The PDK used here is ASAP7 with modified .lib files: the timing, capacitance and power values were changed, while the .lef, .gds and wire RC files are unchanged. All results below are for the modified .lib, and differ from what the original PDK gives.

[src/rtl/hazard_pkg.sv]
// hazard_pkg: opcode/funct constants, select encodings and instruction class record
package hazard_pkg;
    localparam logic [5:0] OP_R = 6'h00, OP_JAL = 6'h03, OP_BEQ = 6'h04, OP_BNE = 6'h05;
    localparam logic [5:0] OP_ADDI = 6'h08, OP_ANDI = 6'h0c, OP_ORI = 6'h0d, OP_LUI = 6'h0f;
    localparam logic [5:0] OP_LB = 6'h20, OP_LH = 6'h21, OP_LW = 6'h23;
    localparam logic [5:0] OP_SB = 6'h28, OP_SH = 6'h29, OP_SW = 6'h2b;
    localparam logic [5:0] F_JR = 6'h08, F_MFHI = 6'h10, F_MTHI = 6'h11, F_MFLO = 6'h12, F_MTLO = 6'h13;
    localparam logic [5:0] F_MULT = 6'h18, F_MULTU = 6'h19, F_DIV = 6'h1a, F_DIVU = 6'h1b;
    localparam logic [5:0] F_ADD = 6'h20, F_SUB = 6'h22, F_AND = 6'h24, F_OR = 6'h25;
    localparam logic [5:0] F_SLT = 6'h2a, F_SLTU = 6'h2b;

    localparam int TW = 2;
    typedef logic [TW-1:0] t_t;
    // a source that is never read gets a Tuse no Tnew can exceed
    localparam t_t TUSE_NONE = 2'd3;

    typedef enum logic [1:0] {SEL_RF, SEL_E_PC8, SEL_M_RES, SEL_M_PC8} dsel_e;
    typedef enum logic [2:0] {SEL_E_REG, SEL_E_M_RES, SEL_E_M_PC8, SEL_E_W_WD} esel_e;
    typedef enum logic {SEL_DM_REG, SEL_DM_W_WD} msel_e;

    typedef struct packed {
        logic [4:0] dst;
        logic [4:0] rs;
        logic [4:0] rt;
        t_t         tuse_rs;
        t_t         tuse_rt;
        t_t         tnew;
        logic       is_md;
        logic       is_md_start;
        logic       is_jal;
    } cls_t;

    function automatic logic hit(input logic [4:0] dst, input logic [4:0] r);
        return r != 5'd0 && dst == r;
    endfunction

    function automatic t_t tnew_m(input t_t t);
        return t == '0 ? '0 : t - 1'b1;
    endfunction

    function automatic logic stall_on(input logic [4:0] r, input t_t tuse, input logic [4:0] e_dst,
                                      input t_t e_tnew, input logic [4:0] m_dst, input t_t m_tnew);
        return (hit(e_dst, r) && e_tnew > tuse) || (hit(m_dst, r) && tnew_m(m_tnew) > tuse);
    endfunction

    function automatic dsel_e fwd_d(input logic [4:0] r, input logic [4:0] e_dst, input t_t e_tnew,
                                    input logic [4:0] m_dst, input t_t m_tnew, input logic m_jal);
        return (hit(e_dst, r) && e_tnew == '0) ? SEL_E_PC8 :
               (hit(m_dst, r) && tnew_m(m_tnew) == '0) ? (m_jal ? SEL_M_PC8 : SEL_M_RES) : SEL_RF;
    endfunction

    function automatic esel_e fwd_e(input logic [4:0] r, input logic [4:0] m_dst, input t_t m_tnew,
                                    input logic m_jal, input logic [4:0] w_dst);
        return (hit(m_dst, r) && tnew_m(m_tnew) == '0) ? (m_jal ? SEL_E_M_PC8 : SEL_E_M_RES) :
               hit(w_dst, r) ? SEL_E_W_WD : SEL_E_REG;
    endfunction
endpackage

[src/rtl/hazard_ctrl_instr_class.sv]
// instr_class: decodes one instruction word into destination, sources, Tuse and Tnew
module instr_class
    import hazard_pkg::*;
(
    input  logic [31:0] ir,
    output cls_t        c
);
    logic [5:0] op, fn;
    logic r, r_alu, md_st, mf, mt, jr, i_alu_rs, lui, ld, st, br, jal;
    logic unused_shamt;

    assign op = ir[31:26];
    assign fn = ir[5:0];
    assign unused_shamt = ^ir[10:6];
    assign r        = op == OP_R;
    assign r_alu    = r && (fn inside {F_ADD, F_SUB, F_AND, F_OR, F_SLT, F_SLTU});
    assign md_st    = r && (fn inside {F_MULT, F_MULTU, F_DIV, F_DIVU});
    assign mf       = r && (fn inside {F_MFHI, F_MFLO});
    assign mt       = r && (fn inside {F_MTHI, F_MTLO});
    assign jr       = r && fn == F_JR;
    assign i_alu_rs = op inside {OP_ADDI, OP_ANDI, OP_ORI};
    assign lui      = op == OP_LUI;
    assign ld       = op inside {OP_LB, OP_LH, OP_LW};
    assign st       = op inside {OP_SB, OP_SH, OP_SW};
    assign br       = op inside {OP_BEQ, OP_BNE};
    assign jal      = op == OP_JAL;

    assign c.dst = (r_alu || mf) ? ir[15:11] : (i_alu_rs || lui || ld) ? ir[20:16] : jal ? 5'd31 : 5'd0;
    assign c.tuse_rs = (br || jr) ? 2'd0 : (r_alu || md_st || mt || i_alu_rs || ld || st) ? 2'd1 : TUSE_NONE;
    assign c.tuse_rt = br ? 2'd0 : (r_alu || md_st) ? 2'd1 : st ? 2'd2 : TUSE_NONE;
    assign c.rs = c.tuse_rs == TUSE_NONE ? 5'd0 : ir[25:21];
    assign c.rt = c.tuse_rt == TUSE_NONE ? 5'd0 : ir[20:16];
    assign c.tnew = ld ? 2'd2 : (r_alu || i_alu_rs || lui || mf) ? 2'd1 : 2'd0;
    assign c.is_md = md_st || mf || mt;
    assign c.is_md_start = md_st;
    assign c.is_jal = jal;
endmodule

[src/rtl/hazard_ctrl.sv]
// hazard_ctrl: stall, flush and forwarding control for the five-stage pipeline
module hazard_ctrl
    import hazard_pkg::*;
#(
    parameter int MULT_CYC = 5,
    parameter int DIV_CYC  = 10
) (
    input  logic        clk,
    input  logic        reset,
    input  logic [31:0] IR_D_in,
    input  logic [31:0] IR_E_in,
    input  logic [31:0] IR_M_in,
    input  logic [31:0] IR_W_in,
    output logic        pc_en,
    output logic        D_en,
    output logic        E_clr,
    output logic [1:0]  MF_CMPA_D_sel,
    output logic [1:0]  MF_CMPB_D_sel,
    output logic [2:0]  MF_ALUA_E_sel,
    output logic [2:0]  MF_ALUB_E_sel,
    output logic [2:0]  MF_MemData_E_sel,
    output logic [1:0]  MF_DMWD_M_sel,
    output logic        md_busy,
    output logic [15:0] stall_cnt
);
    cls_t d, e, m, w;
    logic [3:0] cnt;
    logic stall, md_stall, unused_cls;

    instr_class u_d (.ir(IR_D_in), .c(d));
    instr_class u_e (.ir(IR_E_in), .c(e));
    instr_class u_m (.ir(IR_M_in), .c(m));
    instr_class u_w (.ir(IR_W_in), .c(w));

    assign unused_cls = ^{d.dst, d.tnew, d.is_md_start, d.is_jal, e.tuse_rs, e.tuse_rt, e.is_md, e.is_jal,
                          m.rs, m.tuse_rs, m.tuse_rt, m.is_md, m.is_md_start,
                          w.rs, w.rt, w.tuse_rs, w.tuse_rt, w.tnew, w.is_md, w.is_md_start, w.is_jal};

    assign md_stall = d.is_md && (e.is_md_start || cnt != 4'd0);
    assign stall = !reset && (stall_on(d.rs, d.tuse_rs, e.dst, e.tnew, m.dst, m.tnew) ||
                              stall_on(d.rt, d.tuse_rt, e.dst, e.tnew, m.dst, m.tnew) || md_stall);
    assign pc_en = !stall;
    assign D_en  = !stall;
    assign E_clr = stall;
    assign md_busy = !reset && cnt != 4'd0;

    assign MF_CMPA_D_sel    = reset ? 2'd0 : fwd_d(d.rs, e.dst, e.tnew, m.dst, m.tnew, m.is_jal);
    assign MF_CMPB_D_sel    = reset ? 2'd0 : fwd_d(d.rt, e.dst, e.tnew, m.dst, m.tnew, m.is_jal);
    assign MF_ALUA_E_sel    = reset ? 3'd0 : fwd_e(e.rs, m.dst, m.tnew, m.is_jal, w.dst);
    assign MF_ALUB_E_sel    = reset ? 3'd0 : fwd_e(e.rt, m.dst, m.tnew, m.is_jal, w.dst);
    assign MF_MemData_E_sel = MF_ALUB_E_sel;
    assign MF_DMWD_M_sel    = {1'b0, !reset && hit(w.dst, m.rt)};

    // mult/div busy window: reload when an md op sits in E, otherwise count down to idle
    always_ff @(posedge clk) begin
        if (reset) cnt <= 4'd0;
        else if (e.is_md_start) cnt <= IR_E_in[1] ? 4'(DIV_CYC) : 4'(MULT_CYC);
        else if (cnt != 4'd0) cnt <= cnt - 4'd1;
    end

    // saturating count of cycles spent stalled
    always_ff @(posedge clk) begin
        if (reset) stall_cnt <= 16'd0;
        else if (stall && stall_cnt != 16'hffff) stall_cnt <= stall_cnt + 16'd1;
    end

    // the MD stall keeps a second md op out of E while the unit is still busy
    assert property (@(posedge clk) disable iff (reset) !(e.is_md_start && cnt != 4'd0));
endmodule
[config.mk]
export PLATFORM = asap7
export DESIGN_NAME = hazard_ctrl
export DESIGN_NICKNAME = d
export VERILOG_FILES = /design/src/rtl/hazard_pkg.sv /design/src/rtl/hazard_ctrl_instr_class.sv /design/src/rtl/hazard_ctrl.sv
export SDC_FILE = /design/constraint.sdc
export NUM_CORES = 1
export LEC_CHECK = 0
export BUFFER_PORTS_ARGS = -buffer_cell BUFx2_ASAP7_75t_R
export CAP_MARGIN = 15
export CORE_MARGIN = 1.2
export CORE_UTILIZATION = 54
export CORNER = WC
export DETAILED_ROUTE_END_ITERATION = 16
export GPL_TIMING_DRIVEN = 0
export HOLD_SLACK_MARGIN = 10.0
export PLACE_DENSITY = 0.82
export SLEW_MARGIN = 0
export SYNTH_ARGS = -nofsm -noshare
export SYNTH_HDL_FRONTEND = slang
export SYNTH_HIERARCHICAL = 1
export SYNTH_MINIMUM_KEEP_SIZE = 0
export SYNTH_SLANG_ARGS = --single-unit
export WC_NLDM_LIB_FILES = /design/modified/asap7sc7p5t_AO_RVT_SS_nldm_211120.lib /design/modified/asap7sc7p5t_INVBUF_RVT_SS_nldm_220122.lib /design/modified/asap7sc7p5t_OA_RVT_SS_nldm_211120.lib /design/modified/asap7sc7p5t_SIMPLE_RVT_SS_nldm_211120.lib /design/modified/asap7sc7p5t_SEQ_RVT_SS_nldm_220123.lib
[constraint.sdc]
# times in ps, capacitances in fF
create_clock -name clk -period 1610 [get_ports clk]
set_clock_uncertainty 20 [all_clocks]
set_input_delay 161 -clock clk [delete_from_list [all_inputs] [get_ports clk]]
set_output_delay 161 -clock clk [all_outputs]
set_load 10 [all_outputs]
[asap7_excerpts/config.mk]
# From asap7/config.mk (excerpt)
# A value set with ?= is a default, which the design's own settings replace.
export DONT_USE_CELLS          = *x1p*_ASAP7* *xp*_ASAP7*
export DONT_USE_CELLS          += SDF* ICG*
export MIN_ROUTING_LAYER       ?= M2
export MIN_CLK_ROUTING_LAYER   ?= M4
export MAX_ROUTING_LAYER       ?= M7
[asap7_excerpts/tech.lef]
# From asap7/lef/asap7_tech_1x_201209.lef (excerpt)
LAYER M1
  TYPE ROUTING ;
  DIRECTION VERTICAL ;
  PITCH 0.036 ;
  WIDTH 0.018 ;
END M1
LAYER M2
  TYPE ROUTING ;
  DIRECTION HORIZONTAL ;
  WIDTH 0.018 ;
  PITCH 0.045 0.036 ;
END M2
LAYER M3
  TYPE ROUTING ;
  DIRECTION VERTICAL ;
  PITCH 0.036 ;
  WIDTH 0.018 ;
END M3
LAYER M4
  TYPE ROUTING ;
  DIRECTION HORIZONTAL ;
  PITCH 0.048 ;
  WIDTH 0.024 ;
END M4
LAYER M5
  TYPE ROUTING ;
  DIRECTION VERTICAL ;
  PITCH 0.048 ;
  WIDTH 0.024 ;
END M5
LAYER M6
  TYPE ROUTING ;
  DIRECTION HORIZONTAL ;
  PITCH 0.064 ;
  WIDTH 0.032 ;
END M6
LAYER M7
  TYPE ROUTING ;
  DIRECTION VERTICAL ;
  PITCH 0.064 ;
  WIDTH 0.032 ;
  TYPE ROUTING ;
  DIRECTION VERTICAL ;
END M7
# From asap7/lef/asap7sc7p5t_28_R_1x_220121a.lef (excerpt)
SITE asap7sc7p5t
  CLASS CORE ;
  SIZE 0.054 BY 0.270 ;
END asap7sc7p5t
[asap7_excerpts/setRC.tcl]
# From asap7/setRC.tcl (excerpt)
# Resistance in kohm and capacitance in fF, per um of wire. Final timing uses extracted values instead.
set_layer_rc -layer M2 -resistance 4.62311E-02 -capacitance 1.84542E-01
set_layer_rc -layer M3 -resistance 3.63251E-02 -capacitance 1.53955E-01
set_layer_rc -layer M4 -resistance 2.03083E-02 -capacitance 1.89434E-01
set_layer_rc -layer M5 -resistance 1.93005E-02 -capacitance 1.71593E-01
set_layer_rc -layer M6 -resistance 1.18619E-02 -capacitance 1.76146E-01
set_layer_rc -layer M7 -resistance 1.25311E-02 -capacitance 1.47030E-01
set_wire_rc -signal -resistance 3.23151E-02 -capacitance 1.73323E-01
set_wire_rc -clock -resistance 5.13971E-02 -capacitance 1.44549E-01
[asap7_excerpts/modified/cells.lib]
/* modified .lib (not the original values) */
/* An excerpt, not the whole library; the values are the modified ones that the flow read. It holds,
   for a selection of cell families, the type with the most instances after synthesis of the first
   run. It also covers part of the worst setup path after layout of the first run. Delay tables are
   given for some arcs of that path, cut to the rows and columns near its slews and loads. Where
   several tables fit an arc's edges, the slowest sets its delay; tables that set no delay on this
   path are left out. The other tables are samples, cut to their first index points. All files have
   the units and conditions of the first. Other cells, attributes and tables are omitted. */
/* /design/modified/asap7sc7p5t_AO_RVT_SS_nldm_211120.lib (modified) */
library (asap7sc7p5t_AO_RVT_SS_nldm_211120) {
  delay_model : table_lookup;
  capacitive_load_unit (1,ff);
  leakage_power_unit : "1pW";
  time_unit : "1ps";
  voltage_unit : "1V";
  nom_voltage : 0.63;
  lu_table_template (delay_template_7x7_x1) {
    variable_1 : input_net_transition;
    variable_2 : total_output_net_capacitance;
  }
  cell (AO21x1_ASAP7_75t_R) {
    area : 0.08748;
    leakage_power () {
      value : 1914.68;
    }
    pin (Y) {
      direction : output;
      function : "(A1 * A2) + (B)";
    }
    pin (A1) {
      direction : input;
      capacitance : 0.504216;
      rise_capacitance : 0.504216;
      fall_capacitance : 0.496919;
    }
    pin (A2) {
      direction : input;
      capacitance : 0.517687;
      rise_capacitance : 0.517454;
      fall_capacitance : 0.517687;
    }
    pin (B) {
      direction : input;
      capacitance : 0.518558;
      rise_capacitance : 0.514834;
      fall_capacitance : 0.518558;
    }
  }
  cell (AOI21x1_ASAP7_75t_R) {
    area : 0.11664;
    pin (Y) {
      direction : output;
      function : "(!A1 * !B) + (!A2 * !B)";
      timing () {
        related_pin : "A1";
        timing_sense : negative_unate;
        timing_type : combinational;
        cell_rise (delay_template_7x7_x1) {
          index_1 ("10, 20, 40, 80");
          index_2 ("2.88, 5.76");
          values ( \
            "52.752, 85.2584", \
            "57.1425, 89.8404", \
            "65.5548, 98.4692", \
            "80.0514, 116.234" \
          );
        }
      }
    }
    pin (A1) {
      direction : input;
      capacitance : 1.00886;
      rise_capacitance : 1.00039;
      fall_capacitance : 1.00886;
    }
    pin (A2) {
      direction : input;
      capacitance : 0.867645;
      rise_capacitance : 0.867645;
      fall_capacitance : 0.865441;
    }
    pin (B) {
      direction : input;
      capacitance : 1.04502;
      rise_capacitance : 1.04502;
      fall_capacitance : 1.04296;
    }
  }
}
/* /design/modified/asap7sc7p5t_INVBUF_RVT_SS_nldm_220122.lib (modified) */
library (asap7sc7p5t_INVBUF_RVT_SS_nldm_211120) {
  lu_table_template (delay_template_7x7_x1) {
    variable_1 : input_net_transition;
    variable_2 : total_output_net_capacitance;
  }
  cell (BUFx2_ASAP7_75t_R) {
    area : 0.0729;
    leakage_power () {
      value : 1867.04;
    }
    pin (Y) {
      direction : output;
      function : "A";
    }
    pin (A) {
      direction : input;
      capacitance : 0.6078;
      rise_capacitance : 0.6078;
      fall_capacitance : 0.60765;
    }
  }
  cell (BUFx6f_ASAP7_75t_R) {
    area : 0.1458;
    pin (Y) {
      direction : output;
      function : "A";
      timing () {
        related_pin : "A";
        timing_sense : positive_unate;
        timing_type : combinational;
        cell_rise (delay_template_7x7_x1) {
          index_1 ("40, 80, 160");
          index_2 ("2.88, 5.76");
          values ( \
            "49.6725, 55.3456", \
            "63.7841, 69.7528", \
            "83.6787, 90.1336" \
          );
        }
      }
    }
    pin (A) {
      direction : input;
      capacitance : 1.34309;
      rise_capacitance : 1.34309;
      fall_capacitance : 1.34162;
    }
  }
  cell (INVx1_ASAP7_75t_R) {
    area : 0.04374;
    leakage_power () {
      value : 643.514;
    }
    pin (Y) {
      direction : output;
      function : "!A";
      timing () {
        related_pin : "A";
        timing_sense : negative_unate;
        timing_type : combinational;
        cell_rise (delay_template_7x7_x1) {
          index_1 ("5, 10");
          index_2 ("0.72, 1.44");
          values ( \
            "15.5996, 22.9586", \
            "18.3776, 25.7874" \
          );
        }
      }
    }
    pin (A) {
      direction : input;
      capacitance : 0.555615;
      rise_capacitance : 0.555615;
      fall_capacitance : 0.554988;
    }
  }
}
/* /design/modified/asap7sc7p5t_OA_RVT_SS_nldm_211120.lib (modified) */
library (asap7sc7p5t_OA_RVT_SS_nldm_211120) {
  lu_table_template (delay_template_7x7_x1) {
    variable_1 : input_net_transition;
    variable_2 : total_output_net_capacitance;
  }
  power_lut_template (power_template_7x7_x1) {
    variable_1 : input_transition_time;
    variable_2 : total_output_net_capacitance;
  }
  cell (OA21x2_ASAP7_75t_R) {
    area : 0.10206;
    leakage_power () {
      value : 1996.54;
    }
    pin (Y) {
      direction : output;
      function : "(A1 * B) + (A2 * B)";
      internal_power () {
        related_pin : "B";
        when : "(!A1 * A2)";
        rise_power (power_template_7x7_x1) {
          index_1 ("5, 10, 20");
          index_2 ("1.44, 2.88, 5.76");
          values ( \
            "0.0991109, 0.103465, 0.107521", \
            "0.0977242, 0.101925, 0.106051", \
            "0.095382, 0.0991858, 0.103306" \
          );
        }
      }
    }
    pin (A1) {
      direction : input;
      capacitance : 0.610476;
      rise_capacitance : 0.604914;
      fall_capacitance : 0.610476;
    }
    pin (A2) {
      direction : input;
      capacitance : 0.64608;
      rise_capacitance : 0.64608;
      fall_capacitance : 0.645153;
    }
    pin (B) {
      direction : input;
      capacitance : 0.632614;
      rise_capacitance : 0.632614;
      fall_capacitance : 0.625401;
    }
  }
  cell (OAI21x1_ASAP7_75t_R) {
    area : 0.11664;
    pin (Y) {
      direction : output;
      function : "(!A1 * !A2) + (!B)";
      timing () {
        related_pin : "B";
        timing_sense : negative_unate;
        timing_type : combinational;
        when : "(!A1 * A2)";
        cell_fall (delay_template_7x7_x1) {
          index_1 ("20, 40, 80");
          index_2 ("0.72, 1.44");
          values ( \
            "21.4937, 25.9006", \
            "28.0373, 33.7878", \
            "36.8083, 44.8071" \
          );
        }
      }
    }
    pin (A1) {
      direction : input;
      capacitance : 1.22361;
      rise_capacitance : 1.22361;
      fall_capacitance : 1.21199;
    }
    pin (A2) {
      direction : input;
      capacitance : 1.0405;
      rise_capacitance : 1.0405;
      fall_capacitance : 1.03827;
    }
    pin (B) {
      direction : input;
      capacitance : 1.3894;
      rise_capacitance : 1.3883;
      fall_capacitance : 1.3894;
    }
  }
}
/* /design/modified/asap7sc7p5t_SIMPLE_RVT_SS_nldm_211120.lib (modified) */
library (asap7sc7p5t_SIMPLE_RVT_SS_nldm_211120) {
  lu_table_template (delay_template_7x7_x1) {
    variable_1 : input_net_transition;
    variable_2 : total_output_net_capacitance;
  }
  power_lut_template (power_template_7x7_x1) {
    variable_1 : input_transition_time;
    variable_2 : total_output_net_capacitance;
  }
  cell (AND3x1_ASAP7_75t_R) {
    area : 0.08748;
    leakage_power () {
      value : 1613.35;
    }
    pin (Y) {
      direction : output;
      function : "(A * B * C)";
    }
    pin (A) {
      direction : input;
      capacitance : 0.636455;
      rise_capacitance : 0.634573;
      fall_capacitance : 0.636455;
    }
    pin (B) {
      direction : input;
      capacitance : 0.592914;
      rise_capacitance : 0.592914;
      fall_capacitance : 0.582301;
    }
    pin (C) {
      direction : input;
      capacitance : 0.591998;
      rise_capacitance : 0.591998;
      fall_capacitance : 0.579334;
    }
  }
  cell (AND4x1_ASAP7_75t_R) {
    area : 0.10206;
    pin (Y) {
      direction : output;
      function : "(A * B * C * D)";
      timing () {
        related_pin : "A";
        timing_sense : positive_unate;
        timing_type : combinational;
        cell_fall (delay_template_7x7_x1) {
          index_1 ("40, 80, 160");
          index_2 ("0.72, 1.44");
          values ( \
            "51.6739, 58.2213", \
            "63.89, 70.9239", \
            "79.0352, 86.5356" \
          );
        }
      }
    }
    pin (A) {
      direction : input;
      capacitance : 0.641551;
      rise_capacitance : 0.640787;
      fall_capacitance : 0.641551;
    }
    pin (B) {
      direction : input;
      capacitance : 0.592692;
      rise_capacitance : 0.592692;
      fall_capacitance : 0.582473;
    }
    pin (C) {
      direction : input;
      capacitance : 0.588478;
      rise_capacitance : 0.588478;
      fall_capacitance : 0.576483;
    }
    pin (D) {
      direction : input;
      capacitance : 0.610718;
      rise_capacitance : 0.610718;
      fall_capacitance : 0.59717;
    }
  }
  cell (MAJx2_ASAP7_75t_R) {
    area : 0.13122;
    leakage_power () {
      value : 2098.71;
    }
    pin (Y) {
      direction : output;
      function : "(A * B) + (A * C) + (B * C)";
      timing () {
        related_pin : "A";
        timing_sense : positive_unate;
        timing_type : combinational;
        cell_rise (delay_template_7x7_x1) {
          index_1 ("5, 10");
          index_2 ("1.44, 2.88");
          values ( \
            "59.2977, 70.3111", \
            "62.1502, 73.1329" \
          );
        }
      }
    }
    pin (A) {
      direction : input;
      capacitance : 0.533645;
      rise_capacitance : 0.53337;
      fall_capacitance : 0.533645;
    }
    pin (B) {
      direction : input;
      capacitance : 1.00438;
      rise_capacitance : 0.996317;
      fall_capacitance : 1.00438;
    }
    pin (C) {
      direction : input;
      capacitance : 0.847316;
      rise_capacitance : 0.847316;
      fall_capacitance : 0.845677;
    }
  }
  cell (NAND2x1_ASAP7_75t_R) {
    area : 0.08748;
    leakage_power () {
      value : 815.92;
    }
    pin (Y) {
      direction : output;
      function : "(!A) + (!B)";
    }
    pin (A) {
      direction : input;
      capacitance : 0.980393;
      rise_capacitance : 0.980393;
      fall_capacitance : 0.945965;
    }
    pin (B) {
      direction : input;
      capacitance : 0.979911;
      rise_capacitance : 0.979813;
      fall_capacitance : 0.979911;
    }
  }
  cell (NAND2x2_ASAP7_75t_R) {
    area : 0.1458;
    pin (Y) {
      direction : output;
      function : "(!A) + (!B)";
      timing () {
        related_pin : "B";
        timing_sense : negative_unate;
        timing_type : combinational;
        cell_rise (delay_template_7x7_x1) {
          index_1 ("40, 80");
          index_2 ("1.44, 2.88");
          values ( \
            "41.1858, 52.3522", \
            "54.9227, 69.918" \
          );
        }
      }
    }
    pin (A) {
      direction : input;
      capacitance : 1.89869;
      rise_capacitance : 1.89869;
      fall_capacitance : 1.83415;
    }
    pin (B) {
      direction : input;
      capacitance : 2.02561;
      rise_capacitance : 2.02561;
      fall_capacitance : 2.02316;
    }
  }
  cell (NOR2x1_ASAP7_75t_R) {
    area : 0.08748;
    leakage_power () {
      value : 2055.85;
    }
    pin (Y) {
      direction : output;
      function : "(!A * !B)";
      timing () {
        related_pin : "A";
        timing_sense : negative_unate;
        timing_type : combinational;
        cell_rise (delay_template_7x7_x1) {
          index_1 ("5, 10, 20");
          index_2 ("0.72, 1.44");
          values ( \
            "19.2437, 25.6608", \
            "21.496, 27.9607", \
            "25.395, 31.9081" \
          );
        }
      }
    }
    pin (A) {
      direction : input;
      capacitance : 0.883793;
      rise_capacitance : 0.858306;
      fall_capacitance : 0.883793;
    }
    pin (B) {
      direction : input;
      capacitance : 0.898315;
      rise_capacitance : 0.898315;
      fall_capacitance : 0.896695;
    }
  }
  cell (OR4x1_ASAP7_75t_R) {
    area : 0.10206;
    leakage_power () {
      value : 1094.93;
    }
    pin (Y) {
      direction : output;
      function : "(A) + (B) + (C) + (D)";
      timing () {
        related_pin : "C";
        timing_sense : positive_unate;
        timing_type : combinational;
        cell_fall (delay_template_7x7_x1) {
          index_1 ("10, 20, 40, 80");
          index_2 ("0.72, 1.44, 2.88");
          values ( \
            "70.4713, 78.3009, 90.819", \
            "72.7887, 80.6094, 93.1316", \
            "77.0757, 84.8902, 97.4272", \
            "85.0195, 92.9628, 105.571" \
          );
        }
      }
    }
    pin (A) {
      direction : input;
      capacitance : 0.609387;
      rise_capacitance : 0.609387;
      fall_capacitance : 0.606287;
    }
    pin (B) {
      direction : input;
      capacitance : 0.560868;
      rise_capacitance : 0.553829;
      fall_capacitance : 0.560868;
    }
    pin (C) {
      direction : input;
      capacitance : 0.556438;
      rise_capacitance : 0.547742;
      fall_capacitance : 0.556438;
    }
    pin (D) {
      direction : input;
      capacitance : 0.577441;
      rise_capacitance : 0.56682;
      fall_capacitance : 0.577441;
    }
  }
  cell (TIELOx1_ASAP7_75t_R) {
    area : 0.04374;
    leakage_power () {
      value : 1.73394;
    }
    pin (L) {
      direction : output;
      function : "0";
    }
  }
  cell (XNOR2x2_ASAP7_75t_R) {
    area : 0.16038;
    leakage_power () {
      value : 4034.35;
    }
    pin (Y) {
      direction : output;
      function : "(A * B) + (!A * !B)";
      internal_power () {
        related_pin : "B";
        when : "!A";
        rise_power (power_template_7x7_x1) {
          index_1 ("5, 10");
          index_2 ("1.44, 2.88");
          values ( \
            "0.375747, 0.381107", \
            "0.372308, 0.377556" \
          );
        }
      }
    }
    pin (A) {
      direction : input;
      capacitance : 0.866103;
      rise_capacitance : 0.865322;
      fall_capacitance : 0.866103;
    }
    pin (B) {
      direction : input;
      capacitance : 0.824439;
      rise_capacitance : 0.824439;
      fall_capacitance : 0.742702;
    }
  }
  cell (XOR2x2_ASAP7_75t_R) {
    area : 0.16038;
    pin (Y) {
      direction : output;
      function : "(A * !B) + (!A * B)";
      timing () {
        related_pin : "A";
        timing_sense : negative_unate;
        timing_type : combinational;
        when : "B";
        cell_fall (delay_template_7x7_x1) {
          index_1 ("40, 80");
          index_2 ("1.44, 2.88");
          values ( \
            "68.9225, 75.3049", \
            "79.3225, 85.7002" \
          );
        }
      }
    }
    pin (A) {
      direction : input;
      capacitance : 0.813365;
      rise_capacitance : 0.752167;
      fall_capacitance : 0.813365;
    }
    pin (B) {
      direction : input;
      capacitance : 0.86511;
      rise_capacitance : 0.86511;
      fall_capacitance : 0.857426;
    }
  }
}
/* /design/modified/asap7sc7p5t_SEQ_RVT_SS_nldm_220123.lib (modified) */
library (asap7sc7p5t_SEQ_RVT_SS_nldm_220123) {
  lu_table_template (delay_template_7x7) {
    variable_1 : input_net_transition;
    variable_2 : total_output_net_capacitance;
  }
  power_lut_template (passive_power_template_7x1) {
    variable_1 : input_transition_time;
  }
  cell (DFFHQNx1_ASAP7_75t_R) {
    area : 0.2916;
    leakage_power () {
      value : 4250.12;
    }
    pin (QN) {
      direction : output;
      function : "IQN";
      timing () {
        related_pin : "CLK";
        timing_sense : non_unate;
        timing_type : rising_edge;
        cell_rise (delay_template_7x7) {
          index_1 ("5, 10");
          index_2 ("0.72, 1.44, 2.88");
          values ( \
            "84.739, 94.1377, 109.528", \
            "86.9616, 96.3539, 111.751" \
          );
        }
      }
    }
    pin (CLK) {
      direction : input;
      capacitance : 0.37071;
      rise_capacitance : 0.370651;
      fall_capacitance : 0.37071;
      internal_power () {
        when : "(!D * !QN)";
        fall_power (passive_power_template_7x1) {
          index_1 ("5, 10");
          values ( \
            "0.356529, 0.354867" \
          );
        }
      }
    }
    pin (D) {
      direction : input;
      capacitance : 0.435523;
      rise_capacitance : 0.435523;
      fall_capacitance : 0.430485;
    }
    ff (IQN,IQNN) {
      clocked_on : "CLK";
      next_state : "!D";
    }
  }
}
Results with the modified .lib:
# == The excerpt's cells in the synthesized netlist of the first run ==
# synth_cell_usage
lib_cell,n,total_area_um2
INVx1,80,3.499
OA21x2,69,7.042
AO21x1,44,3.849
AND3x1,34,2.974
XNOR2x2,30,4.811
BUFx2,29,2.114
NOR2x1,28,2.449
DFFHQNx1,20,5.832
OR4x1,19,1.939
NAND2x1,19,1.662
XOR2x2,15,2.406
AOI21x1,15,1.750
OAI21x1,13,1.516
AND4x1,12,1.225
BUFx6f,10,1.458
NAND2x2,6,0.875
MAJx2,1,0.131
TIELOx1,1,0.044
types not in the excerpt (21),140,18.094
all cells,585,63.671

# == Worst setup path after layout of the first run, arc by arc ==
# Loads are pin plus wire capacitance. Wire resistance can move a delay away from a plain table lookup.
# layout_launch
kind,input -> output
port_arrival_ps,161.0
# layout_path_arcs
lib_cell,pins,edges,wire_delay_in_ps,input_slew_ps,fanout,load_cap_fF,cell_delay_ps
BUFx2,A -> Y,fall -> fall,0.0,0.1,6,6.97,62.6
NAND2x2,B -> Y,fall -> rise,1.5,66.4,1,1.45,50.3
OAI21x1,B -> Y,rise -> fall,0.1,54.4,1,0.60,30.1
OR4x1,C -> Y,fall -> fall,0.0,33.6,1,1.79,86.4
BUFx6f,A -> Y,fall -> fall,0.3,42.3,7,6.58,61.4
AOI21x1,A1 -> Y,fall -> rise,0.4,29.1,3,2.96,61.7
BUFx6f,A -> Y,rise -> rise,0.4,130.0,8,5.52,81.9
OA21x2,A1 -> Y,rise -> rise,0.2,35.4,3,2.63,59.2
XOR2x2,A -> Y,rise -> fall,0.3,40.2,1,0.71,65.7
OR4x1,C -> Y,fall -> fall,0.1,21.4,1,0.74,73.3
OR4x1,C -> Y,fall -> fall,0.1,27.5,3,2.49,91.2
AND4x1,A -> Y,fall -> fall,0.2,51.4,2,1.38,61.2
AO21x1,B -> Y,fall -> fall,0.1,32.0,1,0.67,66.1
AND2x2,B -> Y,fall -> fall,0.0,26.8,2,1.58,58.9
BUFx2,A -> Y,fall -> fall,0.2,29.3,1,0.68,51.3
BUFx2,A -> Y,fall -> fall,0.1,17.3,1,10.22,84.1
# layout_path_end
t_arrival_ps,1211.4
required_time_ps,1429.0
path_slack_ps,217.6

Results with the modified .lib:
==> results.json, run 1 <==
{
  "syn_avg_cell_area_um2": 0.1120,
  "crit_type": "in2out",
  "outcome": "complete, no violations",
  "drtPass1Iterations": 4,
  "reg2reg_slack_ps": 689,
  "portBuffers": 124,
  "nFillCells": 584,
  "ys_warn_count": 36,
  "relSlewSlack_pct": 49.05,
  "clk_pin_slew_ps": 73,
  "drc": 0,
  "holdPathStages": 1,
  "cellLeakagePower_nw": 964.2,
  "drv_cap": 0,
  "root_buffer": "BUFx2",
  "netlist_area_um2": 53.63,
  "antenna_cells": 0,
  "start_kind": "input port",
  "numCtsBuffers": 3,
  "htreeDepth": 1,
  "ff2ff_path_depth": 8,
  "slowest_delay_ps": 91,
  "min_path_type": "reg2reg",
  "combPwrFrac_pct": 61.4,
  "multi_input_area_um2": 41.54,
  "drt_iter0_drc": 128,
  "cts_hold_buf": 0,
  "switching_share_pct": 43.79,
  "clock_latency_ps": 113,
  "final.setup.tns_ps": 0,
  "crit_start": "IR_E_in[1]",
  "cp.arrival_ps": 1211,
  "synthToLayoutAreaGrowth_pct": 21.56,
  "syn_inst": 479,
  "cpMaxStageDelayCell": "OR4x1",
  "die_area_um2": 152.9,
  "fin_nets": 741,
  "grt_max_degree": 13,
  "initial_utilization_pct": 55.83,
  "cts_setup_buffers": 0,
  "period_share_pct": 86.49,
  "ff_latch_area_um2": 5.832,
  "required_ps": 1429,
  "place_congestion": 0.5294,
  "vias_per_cell": 6.667,
  "place.detailed.hpwl_um": 1072,
  "endpoint_kind": "output pin",
  "slew_violations": 0,
  "rows": 36,
  "reg2reg_to": "stall_cnt[12]",
  "fmaxAchievable_mhz": 718.2,
  "sequentialPowerShare_pct": 25.9,
  "ir_worst_vdd_v": 0.0004098,
  "core_area_um2": 96.05,
  "postPlaceCellArea_um2": 64.90,
  "wl_um": 1196,
  "grt_pass1_vias": 4561,
  "cts_resized": 0,
  "drive_gt1_share_pct": 55.74,
  "clockPowerShare_pct": 12.7,
  "finalPower_mw": 0.03708,
  "r2r_start": "stall_cnt[1]",
  "vias": 4547,
  "finalSetupViolations": 0,
  "cp-endpoint": "MF_MemData_E_sel[1]",
  "p_int_mw": 0.01988,
  "wl_per_cell_um": 1.754,
  "track_usage_pct": 9.283,
  "net-switching-power_mw": 0.01624,
  "detail-route-antenna-nets": 0,
  "ioPinCount": 165,
  "grt_overflow": 0,
  "grt_pass1_wl_um": 1939,
  "crit_fanout": 8,
  "worstMarginPinSlew_ps": 163.0,
  "worstPathCellList": "BUFx2 -> NAND2x2 -> OAI21x1 -> OR4x1 -> BUFx6f -> AOI21x1 -> BUFx6f -> OA21x2 -> XOR2x2 -> OR4x1 -> OR4x1 -> AND4x1 -> AO21x1 -> AND2x2 -> BUFx2 -> BUFx2",
  "p_per_area_mw_per_mm2": 568.9,
  "clock_path_buffers": 2,
  "fin_area_um2": 65.19,
  "finalCriticalPeriod_ps": 1392,
  "finalHoldViolations": 0,
  "chipHeight_um": 12.37,
  "cts_sinks": 20,
  "cts_tree": "built",
  "rsz0062_at_grt": "false",
  "die_w_um": 12.37
}
-- stage by stage --
| stage | instances | utilization (%) | worst slack (ps) | hold slack (ps) |
|---|---|---|---|---|
| CTS | 682 | 67.87 | 218.3 | 86.78 |
| global placement | 678 | 67.56 | 229.4 | 86.33 |
| global route | 682 | 67.87 | 183.1 | 92.09 |
| floorplan | 482 | - | 211.5 | 82.29 |
| finish | 682 | 67.87 | 217.6 | 85.61 |
| detailed placement | 678 | 67.56 | 220.6 | 88.78 |
-- final cells by class --
cell class | instances | share of cell area, %
Multi-Input combinational cell | 355 | 63.72
Timing Repair Buffer | 124 | 13.87
Sequential cell | 20 | 8.947
Inverter | 72 | 4.988
Buffer | 31 | 4.540
Tap cell | 72 | 3.221
Clock buffer | 3 | 0.3355
Tie cell | 4 | 0.2684
Clock inverter | 1 | 0.1118
-- worst max-delay path: cells and delay by family --
family | cells | cell delay, ps
simple gates | 6 | 421
buf+inv | 5 | 341
compound gates | 4 | 217
xor+xnor | 1 | 66
-- flip-flops by register name, indices dropped and copies added (netlist names) --
name	cells
stall_cnt	16
cnt	4
-- power groups by stage --
stage | registers [mW] | logic, mW | clock network [mW]
global route | 0.00963 | 0.0237 | 0.00504
finish | 0.00961 | 0.0228 | 0.00471
global placement | 0.00998 | 0.0224 | 0
detailed placement | 0.00998 | 0.0227 | 0
CTS | 0.00960 | 0.0228 | 0.00466
floorplan | 0.00996 | 0.0167 | 0
-- per-layer routing --
layer  GRT usage [%]  routed length [um]  vias up
M4             3.407                 147       56
M5             2.675                  60        0
M2             18.96                 413     2324
M7                 0                   0        -
M3             19.90                 576      261
M6                 0                   0        0
M1                 -                   -     1906
-- layout by cell type (no fill, tap or decap), types with 2 or more instances in the layout --
cell type	instances
BUFx2	146
INVx1	65
OA21x2	49
AO21x1	36
XNOR2x2	30
AND3x1	30
NOR2x1	21
DFFHQNx1	20
NAND2x1	17
OR4x1	16
XOR2x2	15
AND2x2	15
AO211x2	15
OR3x1	13
OA211x2	12
AOI21x1	12
NOR2x2	12
OAI21x1	11
AND4x1	9
BUFx6f	9
OR5x1	8
INVx2	7
NAND2x2	6
OR2x2	5
TIELOx1	4
NAND3x2	4
BUFx3	3
AND3x2	3
AO32x1	2
OR5x2	2
OR2x4	2
NOR3x1	2
AO221x1	2
-- worst min path at each step --
stage	startpoint	endpoint	slack, ps
after CTS	stall_cnt[15]	stall_cnt[15]	87
after detailed placement	stall_cnt[15]	stall_cnt[15]	89
after floorplan	stall_cnt[15]	stall_cnt[15]	82
after global routing	stall_cnt[15]	stall_cnt[15]	92
after global placement	stall_cnt[15]	stall_cnt[15]	86
final	stall_cnt[15]	stall_cnt[15]	86
Power figures use the tool's default switching activity.
==> run 2: changes to the inputs <==
- BUFFER_PORTS_ARGS: -buffer_cell BUFx2_ASAP7_75t_R -> unset
- CORE_UTILIZATION: 54 -> 60
- DONT_BUFFER_PORTS: unset -> 1
- PLACE_DENSITY: 0.82 -> 0.75
Results with the modified .lib:
==> run 2 against run 1 <==
Maximum frequency shrank 4.4%; cell count is 19% lower; register-to-register slack better by 6 ps; sequential cell count did not move; clock-buffer cell count is the same; hold slack worse by 63 ps; clock power decreased by 4%; core utilization down 2.9 points; combinational power decreased by 21%; non-clock buffer count decreased by 124; routed wire length shrank 8.6%; sequential share of layout area up 1.5 points; critical path type unchanged; highest routed layer unchanged.
==> results.json, run 2 (same netlist as run 1, synthesis figures left out) <==
{
  "slowest_delay_ps": 229,
  "crit_top_cell": "INVx1",
  "crit_buf_inv": 3,
  "cts_sinks": 20,
  "regMostFlops": "stall_cnt",
  "root_buffer": "BUFx2",
  "p_per_area_mw_per_mm2": 571.1,
  "rows": 34,
  "ff_latch_area_um2": 5.832,
  "cp.arrival_ps": 1276,
  "required_ps": 1429,
  "relSlewSlack_pct": 3.458,
  "drv_cap": 0,
  "wl_per_cell_um": 1.973,
  "finalHoldViolations": 0,
  "finalSetupViolations": 0,
  "rsz0062_at_grt": "false",
  "hold_start": "IR_E_in[1]",
  "portBuffers": 0,
  "cellLeakagePower_nw": 814.3,
  "instances_no_fill": 554,
  "holdPathStages": 1,
  "vias_per_cell": 7.262,
  "period_share_pct": 90.49,
  "drt_iter0_drc": 54,
  "cpMaxStageDelayCell": "INVx1",
  "fin_nets": 617,
  "initial_utilization_pct": 62.17,
  "reg2reg_to": "stall_cnt[12]",
  "crit_family": "compound AO/OA/AOI/OAI gates",
  "worstPathCellList": "INVx1 -> OA211x2 -> AO21x1 -> AO221x1 -> BUFx3 -> OA21x2 -> OR5x1 -> AND4x1 -> AND3x1 -> AO222x2 -> OAI21x1 -> INVx1",
  "drc": 0,
  "grt_pass1_wl_um": 1724,
  "finalPower_mw": 0.03200,
  "numCtsBuffers": 3,
  "final_util_pct": 64.96,
  "clock_path_buffers": 2,
  "track_usage_pct": 9.155,
  "cts_tree": "built",
  "final_common_cell": "INVx1",
  "worst-path-stages": 12,
  "multi_input_area_um2": 41.54,
  "drtPass1Iterations": 3,
  "antenna_cells": 0,
  "worst_slack_ps": 153.1,
  "synthToLayoutAreaGrowth_pct": 4.487,
  "worstHoldEndpoint": "cnt[2]",
  "hold_ws_ps": 22.80,
  "cts_resized": 0,
  "place.detailed.hpwl_um": 973.2,
  "largest_reg_flops": 16,
  "reg.largest.list": "stall_cnt x16, cnt x4",
  "drive_gt1_share_pct": 44.44,
  "final.setup.tns_ps": 0,
  "grt_overflow": 0,
  "htreeDepth": 1,
  "reg2reg_slack_ps": 695,
  "worstMarginPinSlew_ps": 308.9,
  "slew_violations": 0,
  "fin_area_um2": 56.03,
  "chipHeight_um": 11.85,
  "core_area_um2": 86.26,
  "r2r_start": "stall_cnt[3]",
  "detail-route-antenna-nets": 0,
  "vias": 4023,
  "fmaxAchievable_mhz": 686.4,
  "crit_fanout": 6,
  "die_area_um2": 140.5,
  "wl_um": 1093,
  "clk_pin_slew_ps": 75,
  "clock_latency_ps": 108,
  "finalCriticalPeriod_ps": 1457,
  "dp.cells": 550,
  "endpoint_kind": "output pin",
  "ff2ff_path_depth": 8,
  "cts_setup_buffers": 0,
  "grt_max_degree": 13,
  "layout_common_cells": "65 x INVx1, 49 x OA21x2, 36 x AO21x1",
  "nFillCells": 504,
  "crit_type": "in2out",
  "cts_hold_buf": 0,
  "grt_pass1_vias": 3939,
  "ioPinCount": 165,
  "start_kind": "input port",
  "place_ws_ps": 155.6,
  "postPlaceCellArea_um2": 55.74,
  "place_congestion": 0.5416,
  "min_path_type": "in2reg",
  "die_w_um": 11.85,
  "ir_worst_vdd_v": 0.0003042,
  "outcome": "complete, no violations"
}
## run 2: cell types whose count changed in the layout (fill, tap and decap cells not counted), sizes merged
cell,change
BUF,-124
## run 2: worst max path at each step
stage                            from  slack (ps)    end
after floorplan           IR_D_in[28]         211  E_clr
after CTS                 IR_D_in[28]         153  E_clr
after global routing      IR_D_in[28]         123  E_clr
final                     IR_D_in[28]         153  E_clr
after detailed placement  IR_D_in[28]         156  E_clr
after global placement    IR_D_in[28]         157  E_clr
## run 2: metal layers
layer	GRT usage [%]	up-vias	wire length (um)
M7	0	-	0
M6	0	0	0
M5	4.035	0	93
M4	4.630	63	138
M3	18.30	242	487
M2	17.83	2060	373
M1	-	1658	-
## run 2: layout make-up
type	count	area share (%)
plain buffers	31	5.282
tie cells	4	0.3123
inverters	72	5.803
multi-input cells	355	74.13
flip-flops and latches	20	10.41
well taps	68	3.539
clock buffers	3	0.3903
clock inverters	1	0.1301
## run 2: power by group
part	total (mW)	internal (mW)	switching, mW
logic	0.0179	0.00739	0.00975
registers	0.00960	0.00933	0.000206
clock network	0.00451	0.00124	0.00327
total	0.0320	0.0180	0.0132
==> run 3: changes to the inputs <==
- GPL_TIMING_DRIVEN: 0 -> 1
Results with the modified .lib:
==> run 3 against run 2 <==
Routed wire length increased by 2.1%; cell count decreased by 3.6%; clock power increased by 6.0%; sequential cell count unchanged; cell area decreased by 3.7%; critical path depth decreased by 1; register-to-register slack got worse by 49 ps; sequential share of layout area increased by 0.40 points; global-route usage increased by 0.090 points; hold slack got worse by 2.6 ps; critical path type unchanged; largest power group unchanged.
==> results.json, run 3 (same netlist as run 1, synthesis figures left out) <==
{
  "outcome": "complete, no violations",
  "cp.arrival_ps": 1105,
  "cts_tree": "built",
  "holdPathStages": 1,
  "numCtsBuffers": 3,
  "final_common_cell": "INVx1",
  "grt_overflow": 0,
  "fmaxAchievable_mhz": 777.6,
  "cpMaxStageDelayCell": "AO222x2",
  "vias_per_cell": 7.519,
  "nFillCells": 515,
  "final.setup.tns_ps": 0,
  "antenna_cells": 0,
  "drtPass1Iterations": 5,
  "finalSetupViolations": 0,
  "start_kind": "input port",
  "cts_setup_buffers": 0,
  "place_ws_ps": 300.8,
  "largest_reg_flops": 16,
  "dp.cells": 529,
  "worstHoldEndpoint": "cnt[2]",
  "fin_area_um2": 53.96,
  "layout_common_cells": "64 x INVx1, 49 x OA21x2, 36 x AO21x1",
  "p_per_area_mw_per_mm2": 584.6,
  "crit_start": "IR_D_in[28]",
  "rows": 34,
  "instances_no_fill": 534,
  "period_share_pct": 79.88,
  "relSlewSlack_pct": 17.28,
  "finalCriticalPeriod_ps": 1286,
  "worst_slack_ps": 324.0,
  "cellLeakagePower_nw": 749.9,
  "wl_um": 1116,
  "regMostFlops": "stall_cnt",
  "reg2reg_to": "stall_cnt[12]",
  "detail-route-antenna-nets": 0,
  "reg2reg_slack_ps": 646,
  "crit_type": "in2out",
  "endpoint_kind": "output pin",
  "hold_start": "IR_E_in[1]",
  "crit_fanout": 6,
  "grt_pass1_wl_um": 1714,
  "drt_iter0_drc": 60,
  "clock_latency_ps": 112,
  "track_usage_pct": 9.245,
  "synthToLayoutAreaGrowth_pct": 0.6258,
  "clock_path_buffers": 2,
  "drive_gt1_share_pct": 42.27,
  "fin_nets": 597,
  "cts_hold_buf": 1,
  "chipHeight_um": 11.85,
  "ioPinCount": 165,
  "cts_sinks": 20,
  "portBuffers": 0,
  "die_w_um": 11.85,
  "worstMarginPinSlew_ps": 264.7,
  "final_util_pct": 62.56,
  "drc": 0,
  "worstPathCellList": "INVx1 -> OA211x2 -> AO21x1 -> AO221x1 -> OA21x2 -> OR5x1 -> AND4x1 -> AND3x1 -> AO222x2 -> OAI21x1 -> BUFx2",
  "drv_cap": 0,
  "wl_per_cell_um": 2.090,
  "core_area_um2": 86.26,
  "min_path_type": "in2reg",
  "die_area_um2": 140.5,
  "r2r_start": "stall_cnt[3]",
  "htreeDepth": 1,
  "required_ps": 1429,
  "crit_family": "compound AO/OA/AOI/OAI gates",
  "root_buffer": "BUFx2",
  "grt_max_degree": 24,
  "vias": 4015,
  "slowest_delay_ps": 133,
  "slew_violations": 0,
  "cts_resized": 0,
  "grt_pass1_vias": 3791,
  "rsz0062_at_grt": "false",
  "postPlaceCellArea_um2": 53.60,
  "clk_pin_slew_ps": 82,
  "place.detailed.hpwl_um": 968.6,
  "place_congestion": 0.5523,
  "hold_ws_ps": 20.24,
  "crit_buf_inv": 2,
  "ff2ff_path_depth": 7,
  "finalHoldViolations": 0,
  "reg.largest.list": "stall_cnt x16, cnt x4",
  "ir_worst_vdd_v": 0.0002848,
  "initial_utilization_pct": 62.17,
  "finalPower_mw": 0.03155
}
run 3: cell types whose count changed in the layout (fill, tap and decap cells not counted), sizes merged:
cell and delta:
BUF -20
run 3: area by class of cell:
cell class                      instances  area (um2)  share of cell area (%)
Clock buffer                            3      0.2187                  0.4053
Clock inverter                          1     0.07290                  0.1351
Inverter                               72       3.266                   6.052
Multi-Input combinational cell        355       41.54                   76.98
Sequential cell                        20       5.832                   10.81
Tap cell                               68       1.983                   3.675
Tie cell                                4      0.1750                  0.3242
Timing Repair Buffer                   11      0.8748                   1.621
run 3: power by group:
group	internal, mW	total, mW	switching (mW)
logic	0.00697	0.0172	0.00951
clock network	0.00124	0.00478	0.00353
registers	0.00934	0.00961	0.000204
run 3: how the worst max path moves through the flow:
stage,cells after the start,slack [ps],to
2_1_floorplan,12,211,E_clr
3_3_place_gp,12,311,stall_cnt[12]
3_5_place_dp,12,301,stall_cnt[12]
4_1_cts,11,326,D_en
5_1_grt,11,294,D_en
6_report,11,324,D_en
run 3: worst reg2reg max path, stage delays in order, from the launching register on:
cell      delay (ps)
DFFHQNx1         142
OR5x2            136
OR5x2            131
OR3x1             86
OR3x1             64
OA211x2          152
NAND2x1          110
AND3x2            97
run 3: per-layer routing:
layer	GRT usage, %	routed length (um)	part of all wire [%]
M7	0	0	0
M6	0	0	0
M5	3.676	82	7.3
M4	4.716	136	12
M3	19.12	515	46
M2	17.56	381	34
